==> src/rtl/top_uart_tx_dzj.sv <==
// top_uart_tx_dzj: key-press to 8N1 UART transmitter (optional debounce via KEY_DEBOUNCE_EN)
module top_uart_tx_dzj #(
    parameter int CLK_FREQ = 50_000_000,
    parameter int BAUD = 9600,
    parameter logic [7:0] CODE0 = 8'h31,
    parameter logic [7:0] CODE1 = 8'h32,
    parameter logic [7:0] CODE2 = 8'h33,
    parameter logic [7:0] CODE3 = 8'h34
`ifdef KEY_DEBOUNCE_EN
    ,
    parameter int DEBOUNCE_CYCLES = 1_000_000
`endif
) (
    input  logic       clk,
    input  logic       rst_n,
    input  logic [3:0] in_key_en,
    output logic       RX232,
    output logic       over_rx
);
    localparam int BAUD_DIV = CLK_FREQ / BAUD;
    localparam int CW = $clog2(BAUD_DIV + 1);

    typedef enum logic [1:0] {IDLE, START, DATA, STOP} state_t;

    state_t state, state_n;
    logic [CW-1:0] cnt, cnt_n;
    logic [2:0] bit_idx, bit_n;
    logic [7:0] sh, sh_n;
    logic tx_n, over_n;
    logic [3:0] s1, s2, s3, lvl, rise;
    logic [7:0] code;
    logic last;

    // two-flop synchronizer for the asynchronous key inputs
    always_ff @(posedge clk) begin
        if (rst_n) begin
            s1 <= '0;
            s2 <= '0;
        end else begin
            s1 <= in_key_en;
            s2 <= s1;
        end
    end

`ifdef KEY_DEBOUNCE_EN
    localparam int DW = $clog2(DEBOUNCE_CYCLES + 1);
    genvar i;
    for (i = 0; i < 4; i++) begin : g_deb
        logic [DW-1:0] dcnt;
        // level follows s2 only after it has differed for DEBOUNCE_CYCLES clocks
        always_ff @(posedge clk) begin
            if (rst_n) begin
                dcnt <= '0;
                lvl[i] <= 1'b0;
            end else if (s2[i] == lvl[i]) begin
                dcnt <= '0;
            end else if (dcnt == DW'(DEBOUNCE_CYCLES - 1)) begin
                dcnt <= '0;
                lvl[i] <= s2[i];
            end else begin
                dcnt <= dcnt + DW'(1);
            end
        end
    end
`else
    assign lvl = s2;
`endif

    // history flop; cleared at reset so a key held through reset fires once
    always_ff @(posedge clk) begin
        if (rst_n) s3 <= '0;
        else s3 <= lvl;
    end

    assign rise = lvl & ~s3;
    assign code = rise[0] ? CODE0 : rise[1] ? CODE1 : rise[2] ? CODE2 : CODE3;
    assign last = cnt == CW'(BAUD_DIV - 1);

    // FSM and datapath registers; outputs are registered
    always_ff @(posedge clk) begin
        if (rst_n) begin
            state <= IDLE;
            cnt <= '0;
            bit_idx <= '0;
            sh <= '0;
            RX232 <= 1'b1;
            over_rx <= 1'b0;
        end else begin
            state <= state_n;
            cnt <= cnt_n;
            bit_idx <= bit_n;
            sh <= sh_n;
            RX232 <= tx_n;
            over_rx <= over_n;
        end
    end

    // next-state logic: baud counter clears on every state change
    always_comb begin
        state_n = state;
        cnt_n = cnt + CW'(1);
        bit_n = bit_idx;
        sh_n = sh;
        tx_n = RX232;
        over_n = 1'b0;
        case (state)
            IDLE: begin
                cnt_n = '0;
                tx_n = 1'b1;
                if (|rise) begin
                    state_n = START;
                    tx_n = 1'b0;
                    sh_n = code;
                end
            end
            START: if (last) begin
                state_n = DATA;
                cnt_n = '0;
                bit_n = '0;
                tx_n = sh[0];
            end
            DATA: if (last) begin
                cnt_n = '0;
                if (bit_idx == 3'd7) begin
                    state_n = STOP;
                    tx_n = 1'b1;
                end else begin
                    bit_n = bit_idx + 3'd1;
                    sh_n = sh >> 1;
                    tx_n = sh[1];
                end
            end
            STOP: if (last) begin
                state_n = IDLE;
                cnt_n = '0;
                tx_n = 1'b1;
                over_n = 1'b1;
            end
            default: state_n = IDLE;
        endcase
    end
endmodule

==> config.mk <==
export PLATFORM = ihp-sg13g2
export DESIGN_NAME = top_uart_tx_dzj
export DESIGN_NICKNAME = d
export VERILOG_FILES = /design/src/rtl/top_uart_tx_dzj.sv
export SDC_FILE = /design/constraint.sdc
export NUM_CORES = 1
export LEC_CHECK = 0
export BUFFER_PORTS_ARGS = -buffer_cell sg13g2_buf_2
export CORE_MARGIN = 20
export CORE_UTILIZATION = 40
export DETAILED_ROUTE_END_ITERATION = 8
export PLACE_DENSITY_LB_ADDON = 0.12
export SLEW_MARGIN = 20
export SYNTH_ARGS = -nofsm -noshare
export SYNTH_HDL_FRONTEND = slang
export SYNTH_SLANG_ARGS = --single-unit
==> constraint.sdc <==
create_clock -name clk -period 1.5 [get_ports clk]
set_input_delay 0.225 -clock clk [delete_from_list [all_inputs] [get_ports clk]]
set_output_delay 0.225 -clock clk [all_outputs]
set_load 0.005 [all_outputs]
==> impl_metrics.csv, run 1 <==
group,metric,value,unit
outcome,run_status,"complete, no violations",
floorplan,core_area,7850,um^2
critical_path,critPathArrivalTime,1.47,ns
placement,portBuffers,7,
synth,ys.flop_type,"dfrbpq_1",
detailed_routing,viasPerCell,5.31,
global_route,grt_usage,4.01,%
synth,ys_warn_count,1,
timing,finalHoldViolCount,0,
synth,synth_cell_type_count,27,
synth,netlist_area,3280,um^2
clock_tree,cts_tree,"done",
synth,yosysMostFrequentCell,"dfrbpq_1",
power,p_seq_share,72.5,%
critical_path,worstSetupStartpoint,"cnt[0]",
floorplan,dieArea,17000,um^2
power,clkPwrFrac,23.0,%
critical_path,critical_path_class,"reg2reg",
detailed_routing,drc,0,
timing,period_needed,1.36,ns
global_route,grt_pass1_vias,1348,
timing,maxSlewViolCount,0,
synth,synth_top_cell_by_area,"dfrbpq_1",
global_route,grt_util_metal4,0,%
critical_path,r2r_start,"cnt[0]",
critical_path,crit_end,"sh[2]",
placement,dp_hpwl,3.20,mm
clock_tree,postCtsSetupBuffers,0,
timing,rsz0062_at_grt,"no",
detailed_routing,routed_wl,4.41,mm
synth,synth-seq-area-share,56.8,%
detailed_routing,wl_per_cell,18.0,um
floorplan,start_util,41.8,%
clock_tree,cts.sinks,38,
synth,synth_area_leaders,"dfrbpq_1 (57%), nor2_1 (4.4%), nor2b_1 (4.4%), a21oi_1 (3.9%), nand2_1 (3.1%)",
power,power.density,521,nW/um^2
floorplan,dieWidth,131,um
timing,clock.fmax,0.734,GHz
clock_tree,cts_max_level,3,
floorplan,rows,23,
critical_path,rr_worst_depth,6,
clock_tree,path_clk_slew,0.04,ns
layout,nFillCells,490,
global_route,grt_pass1_wl,7.42,mm
floorplan,io-pin-count,8,
timing,tns,0,ns
clock_tree,cts-resized-gates,0,
placement,gp_congestion,0.487,
synth,ys_ff_latch,38,
power,ir_worst_vdd,4.06,mV
critical_path,critical_path.startpoint_type,"flip-flop",
layout,drive_gt1_share,8.16,%
clock_tree,cts_made_buffers,9,
layout,nNetsFinal,251,
synth,synth_top_area_share,56.8,%
timing,finClkSkew,0.00544,ns
synth,synthTopCellsByCount,"dfrbpq_1 (38), nor2_1 (20), nor2b_1 (16), a21oi_1 (14), nand2_1 (14)",
detailed_routing,via_count,1301,
global_route,grt_max_degree,9,
floorplan,taps,0,
power,p_comb_share,4.4,%
synth,avgSynthCellArea,17.5,um^2
hold_path,worstHoldPathType,"in2reg",
global_route,use_metal3,5.85,%
critical_path,cp_max_fo,6,
power,power,1.96,mW
critical_path,end_kind,"flip-flop",
clock_tree,hold_buffers,0,
power,p_int,1.67,mW
critical_path,r2r-end,"sh[2]",
timing,drv_fanout,0,
floorplan,die_y,131,um
layout,diodes,0,
global_route,antenna_found_initial,0,
global_route,grt_use_metal2,10.9,%
power,p_sw_share,14.8,%
clock_tree,root_buffer,"buf_4",
timing,setup_viol,0,
synth,syn_inst,187,
timing,relSlewSlack,87.0,%
detailed_routing,drtPass1Iterations,4,
critical_path,r2r_setup_slack,0.14,ns
global_route,grt_busiest_layer,"Metal2",
clock_tree,ctsLongestPathBuffers,2,
layout,area_delta_synth_final,14.6,%
timing,max_slew.worst_pin.slew,0.327,ns
power,leakage,262,nW
critical_path,required,1.61,ns
timing,period_share,90.8,%
global_route,grt-ovfl-total,0,
detailed_routing,ant_nets,0,
clock_tree,clk_latency,0.23,ns
job,drv_cap,0,
detailed_routing,drt_iter0_drc,42,
power,switchingPower,0.290,mW
stage by stage:
stage	cells	setup slack, ns	util (%)	instance area [um^2]	hold slack [ns]
floorplan	224	0.339	-	3550	0.246
global placement	234	0.180	46.1	3610	0.248
detailed placement	234	0.164	46.1	3610	0.248
CTS	245	0.149	47.9	3760	0.132
global route	245	0.0851	47.9	3760	0.118
finish	245	0.137	47.9	3760	0.144
placed cells by master, fill, tap and decap left out, drive strengths merged, types with 4 or more instances in the layout:
cell and count:
nand4 8, inv 8, a221oi 4, nand2 14
dfrbpq 38, nand3 7, xor2 6, nor4 4
buf 26, tiehi 38, nor2b 17, xnor2 6
nand2b 7, a21oi 14, nor3 5, o21ai 10
nor2 22
worst max-delay path: stages (launching register included):
cell,delay [ns]
dfrbpq_1,0.24
nand4_1,0.19
or4_1,0.21
buf_1,0.12
o21ai_1,0.23
and4_1,0.21
nor3_1,0.03
worst min-delay path by stage:
stage	from	to	slack [ns]	depth (start not counted)
after CTS	in_key_en[1]	s1[1]	0.13	2
after detailed placement	s1[3]	lvl[3]	0.25	1
after global routing	in_key_en[3]	s1[3]	0.12	2
after floorplan	s1[0]	lvl[0]	0.25	1
after global placement	s1[1]	lvl[1]	0.25	1
final	in_key_en[1]	s1[1]	0.14	2
registers in the layout, indices dropped and copies added, names as in the netlist:
signal,flops
bit_idx,3
sh,6
state,2
s3,4
s1,4
over_rx,1
RX232,1
cnt,13
lvl,4
power groups by stage:
stage / Combinational [mW] / Clock (mW) / Sequential [mW]
final: 0.0870 / 0.451 / 1.42
after global routing: 0.101 / 0.514 / 1.42
after CTS: 0.0874 / 0.476 / 1.42
after detailed placement: 0.0867 / 0 / 1.43
after global placement: 0.0870 / 0 / 1.43
after floorplan: 0.0709 / 0 / 1.43
cell families after synthesis:
kind of cell,share of synthesized area [%]
AO/OA/AOI/OAI,9.14
XOR/XNOR,5.32
buffers and inverters,3.10
flip-flops,56.8
other,0.221
AND/OR/NAND/NOR,25.4
metal layers:
metal / up-vias / part of all wire (%) / routed length [um]
Metal2: 539 / 56 / 2480
Metal5: - / 0 / 0
Metal1: 749 / - / -
Metal3: 13 / 43 / 1880
Metal4: 0 / 1.2 / 52
layout make-up:
cell class              instances  area (um^2)  area share [%]
multi-input cells             135         1310            34.8
clock inverters                 2         10.9           0.290
repair buffers                 17          138            3.67
inverters                       6         32.7           0.870
clock buffers                   9          131            3.48
flip-flops and latches         38         1860            49.6
tie cells                      38          276            7.34
Note: power is estimated with default switching activity, not from simulation.
==> run 2: changes to the inputs <==
- clock period: 1.5 -> 1.55 ns (I/O delays scaled with it)
==> run 2 against run 1 <==
Sequential power shrank 4%. Critical endpoint unchanged. Clock skew grew 0.0020 ns. Non-clock buffer count unchanged. Sequential share of layout area is the same. Wire length down 0.61%. Flip-flop and latch count unchanged. Via count grew 2.8%. Cell count stayed put.
==> impl_metrics.csv, run 2 (same netlist as run 1, synthesis figures left out) <==
group,metric,value,unit
hold_path,min_to,"s1[1]",
global_route,grt_max_degree,9,
clock_tree,path_clk_slew,0.04,ns
global_route,grt-ovfl-total,0,
floorplan,dieArea,17000,um^2
global_route,grt_pass1_wl,7.27,mm
layout,largest_registers,"cnt x13, sh x6",
timing,finClkSkew,0.00741,ns
critical_path,crit_path_top_delay_cell,"o21ai_1",
clock_tree,cts-resized-gates,0,
placement,dp_cells,232,
layout,drive_gt1_share,8.16,%
detailed_routing,drc,0,
critical_path,max_stage_delay,0.29,ns
layout,diodes,0,
critical_path,r2r-end,"sh[2]",
hold_path,whs_path_depth,2,
floorplan,die_y,131,um
clock_tree,cts.sinks,38,
timing,drv_fanout,0,
floorplan,taps,0,
clock_tree,hold_buffers,0,
timing,maxSlewViolCount,0,
critical_path,rr_worst_depth,5,
timing,setup_slack,0.198,ns
detailed_routing,viasPerCell,5.46,
power,power.density,503,nW/um^2
clock_tree,cts_made_buffers,9,
critical_path,end_kind,"flip-flop",
floorplan,start_util,41.8,%
layout,layout_common_cells,"dfrbpq_1 (38), tiehi (38), nor2_1 (20)",
layout,largest_reg_flops,13,
floorplan,rows,23,
floorplan,dieWidth,131,um
timing,rsz0062_at_grt,"no",
clock_tree,cts_max_level,3,
floorplan,core_area,7850,um^2
critical_path,cp_max_fo,6,
global_route,grt_usage,3.89,%
power,leakage,266,nW
detailed_routing,ant_nets,0,
timing,max_slew.worst_pin.slew,0.314,ns
detailed_routing,via_count,1337,
timing,period_needed,1.35,ns
hold_path,hold_start,"in_key_en[1]",
critical_path,required,1.66,ns
placement,dp_hpwl,3.21,mm
timing,finalHoldViolCount,0,
timing,setup_viol,0,
placement,placed_area,3600,um^2
hold_path,worstHoldPathType,"in2reg",
clock_tree,root_buffer,"buf_4",
detailed_routing,wl_per_cell,17.9,um
detailed_routing,drtPass1Iterations,4,
layout,final_core_util,47.9,%
layout,final-instance-count-excl-fill,245,
critical_path,critical_path_class,"reg2reg",
timing,holdWs,0.154,ns
global_route,grt_pass1_vias,1303,
critical_path,critical_path.startpoint_type,"flip-flop",
clock_tree,ctsLongestPathBuffers,2,
placement,gp_congestion,0.487,
timing,relSlewSlack,87.5,%
outcome,run_status,"complete, no violations",
critical_path,critPathArrivalTime,1.46,ns
detailed_routing,drt_iter0_drc,91,
layout,area_delta_synth_final,14.6,%
critical_path,r2r_start,"cnt[0]",
critical_path,path_delay_family,"simple AND/OR/NAND/NOR gates",
power,ir_worst_vdd,3.87,mV
layout,fin_area,3760,um^2
layout,nNetsFinal,251,
placement,pre_cts_slack,0.140,ns
clock_tree,clk_latency,0.23,ns
detailed_routing,routed_wl,4.39,mm
critical_path,critical_path_buf_inv_count,0,
layout,regMostFlops,"cnt",
floorplan,io-pin-count,8,
job,drv_cap,0,
timing,clock.fmax,0.740,GHz
placement,portBuffers,7,
critical_path,r2r_setup_slack,0.20,ns
clock_tree,cts_tree,"done",
critical_path,crit_chain,"nand4_1 -> or4_1 -> o21ai_1 -> and4_1 -> nor3_1",
power,power,1.89,mW
global_route,antenna_found_initial,0,
timing,period_share,87.2,%
timing,tns,0,ns
[run 2: cell counts in the layout (fill, tap and decap cells not counted)]
No cell type changed its count.
[run 2: layer usage]
layer | GRT usage (%) | routed length (um) | up-vias
Metal5 | 0 | 2 | -
Metal4 | 0 | 97 | 2
Metal3 | 5.66 | 1880 | 25
Metal2 | 10.5 | 2400 | 561
Metal1 | - | - | 749
[run 2: layout make-up]
cell class / count / area [um^2]
Sequential cell: 38 / 1860
Clock buffer: 9 / 131
Inverter: 6 / 32.7
Tie cell: 38 / 276
Timing Repair Buffer: 17 / 138
Multi-Input combinational cell: 135 / 1310
Fill cell: 469 / 4090
Clock inverter: 2 / 10.9
[run 2: worst max path at each step]
stage | startpoint | to | slack, ns | depth (start not counted)
floorplan | cnt[0] | sh[2] | 0.39 | 6
finish | cnt[0] | sh[2] | 0.20 | 5
CTS | cnt[0] | cnt[4] | 0.12 | 5
global placement | cnt[0] | cnt[6] | 0.19 | 5
global route | cnt[8] | sh[1] | 0.08 | 5
detailed placement | cnt[0] | cnt[4] | 0.14 | 5
[run 2: report_power, final]
part / switching [mW] / internal (mW) / total [mW]
clock network: 0.215 / 0.216 / 0.431
registers: 0.0124 / 1.36 / 1.37
logic: 0.0497 / 0.0362 / 0.0858
[run 2: timing repair]
action                                 in CTS  in global routing
setup buffers                               0                  2
endpoints found under the hold margin       0                  0
setup endpoints to repair                   0                  8
==> run 3: changes to the inputs <==
- CORE_MARGIN: 20 -> unset
==> run 3 against run 2 <==
Design area is 0.58% higher. Critical path type unchanged. Core utilization is 0.28 points higher. Die area is 7.5% lower. Maximum frequency is 1.4% lower. Critical endpoint unchanged.
==> impl_metrics.csv, run 3 (same netlist as run 1, synthesis figures left out) <==
group,metric,value,unit
outcome,run_status,"complete, no violations",
floorplan,taps,0,
detailed_routing,drt_iter0_drc,106,
power,power.density,499,nW/um^2
layout,regMostFlops,"cnt",
layout,nNetsFinal,254,
placement,gp_congestion,0.455,
layout,largest_reg_flops,13,
clock_tree,hold_buffers,0,
timing,period_needed,1.37,ns
detailed_routing,ant_nets,0,
placement,portBuffers,7,
detailed_routing,wl_per_cell,17.6,um
timing,relSlewSlack,88.3,%
timing,period_share,88.4,%
clock_tree,cts_tree,"done",
clock_tree,root_buffer,"buf_4",
placement,dp_hpwl,3.21,mm
placement,dp_cells,233,
floorplan,core_area,7850,um^2
timing,maxSlewViolCount,0,
clock_tree,cts.sinks,38,
critical_path,required,1.65,ns
floorplan,dieWidth,126,um
floorplan,io-pin-count,8,
layout,final-instance-count-excl-fill,248,
critical_path,critical_path.startpoint_type,"flip-flop",
clock_tree,postCtsSetupBuffers,0,
critical_path,critical_path_class,"reg2reg",
clock_tree,ctsLongestPathBuffers,2,
clock_tree,cts_max_level,3,
critical_path,crit_chain,"nand4_1 -> or4_1 -> o21ai_1 -> and4_1 -> nor3_1",
timing,finClkSkew,0.00292,ns
layout,area_delta_synth_final,15.3,%
global_route,grt-ovfl-total,0,
detailed_routing,drtPass1Iterations,4,
layout,final_core_util,48.1,%
critical_path,max_stage_delay,0.28,ns
critical_path,path_delay_family,"simple AND/OR/NAND/NOR gates",
floorplan,rows,23,
critical_path,cp_max_fo,6,
critical_path,end_kind,"flip-flop",
global_route,grt_pass1_wl,7.53,mm
global_route,grt_usage,4.43,%
global_route,antenna_found_initial,0,
layout,largest_registers,"cnt x13, sh x6",
timing,drv_fanout,0,
clock_tree,clk_latency,0.22,ns
clock_tree,cts_made_buffers,9,
clock_tree,path_clk_slew,0.04,ns
global_route,grt_pass1_vias,1394,
floorplan,dieArea,15800,um^2
timing,finalHoldViolCount,0,
detailed_routing,via_count,1338,
layout,drive_gt1_share,8.06,%
critical_path,critPathArrivalTime,1.47,ns
floorplan,die_y,126,um
global_route,grt_max_degree,9,
critical_path,critical_path_buf_inv_count,0,
detailed_routing,drc,0,
hold_path,worstHoldPathType,"in2reg",
power,power,1.88,mW
critical_path,crit_path_top_delay_cell,"o21ai_1",
detailed_routing,viasPerCell,5.40,
timing,clock.fmax,0.730,GHz
layout,nFillCells,475,
power,leakage,264,nW
layout,layout_common_cells,"dfrbpq_1 (38), tiehi (38), nor2_1 (20)",
layout,diodes,0,
timing,setup_viol,0,
clock_tree,cts-resized-gates,0,
timing,rsz0062_at_grt,"no",
timing,max_slew.worst_pin.slew,0.293,ns
detailed_routing,routed_wl,4.37,mm
job,drv_cap,0,
timing,tns,0,ns
power,ir_worst_vdd,3.04,mV
floorplan,start_util,41.8,%
[run 3: changes by cell type in the layout (fill, tap and decap cells not counted)]
cell,previous run,this run
buf_1,9,12
[run 3: per-stage QoR]
step | worst slack, ns | cell area (um^2) | hold WS (ns)
6_report | 0.180 | 3780 | 0.163
5_1_grt | 0.0558 | 3780 | 0.133
4_1_cts | 0.114 | 3750 | 0.146
3_5_place_dp | 0.129 | 3610 | 0.250
3_3_place_gp | 0.196 | 3610 | 0.247
2_1_floorplan | 0.389 | 3550 | 0.246
[run 3: area by class of cell]
cell class	count	area (um^2)	area share [%]
sequential	38	1860	49.3
multi-input combinational	135	1310	34.6
tie	38	276	7.30
timing repair buffer	20	160	4.23
clock buffer	9	131	3.46
inverter	6	32.7	0.865
clock inverter	2	10.9	0.288
[run 3: per-layer routing]
layer / wire length, um / part of all wire [%] / GRT usage (%) / vias to the layer above
Metal1: - / - / - / 754
Metal2: 2340 / 53 / 11.6 / 564
Metal3: 1890 / 43 / 6.74 / 20
Metal4: 142 / 3.2 / 0 / 0
Metal5: 0 / 0 / 0 / -
[run 3: path summary, 6_finish.rpt]
| path | start | end | slack (ns) | cells past startpoint |
|---|---|---|---|---|
| worst max-delay path | cnt[0] | sh[2] | 0.18 | 5 |
| worst max register to register | cnt[0] | sh[2] | 0.18 | 5 |
| worst min register to register | s1[0] | lvl[0] | 0.26 | 1 |
| worst min-delay path | in_key_en[3] | s1[3] | 0.16 | 2 |
[run 3: where the power goes]
| part | internal [mW] | total (mW) | switching [mW] |
|---|---|---|---|
| clock network | 0.216 | 0.424 | 0.207 |
| registers | 1.36 | 1.37 | 0.0126 |
| logic | 0.0371 | 0.0865 | 0.0494 |
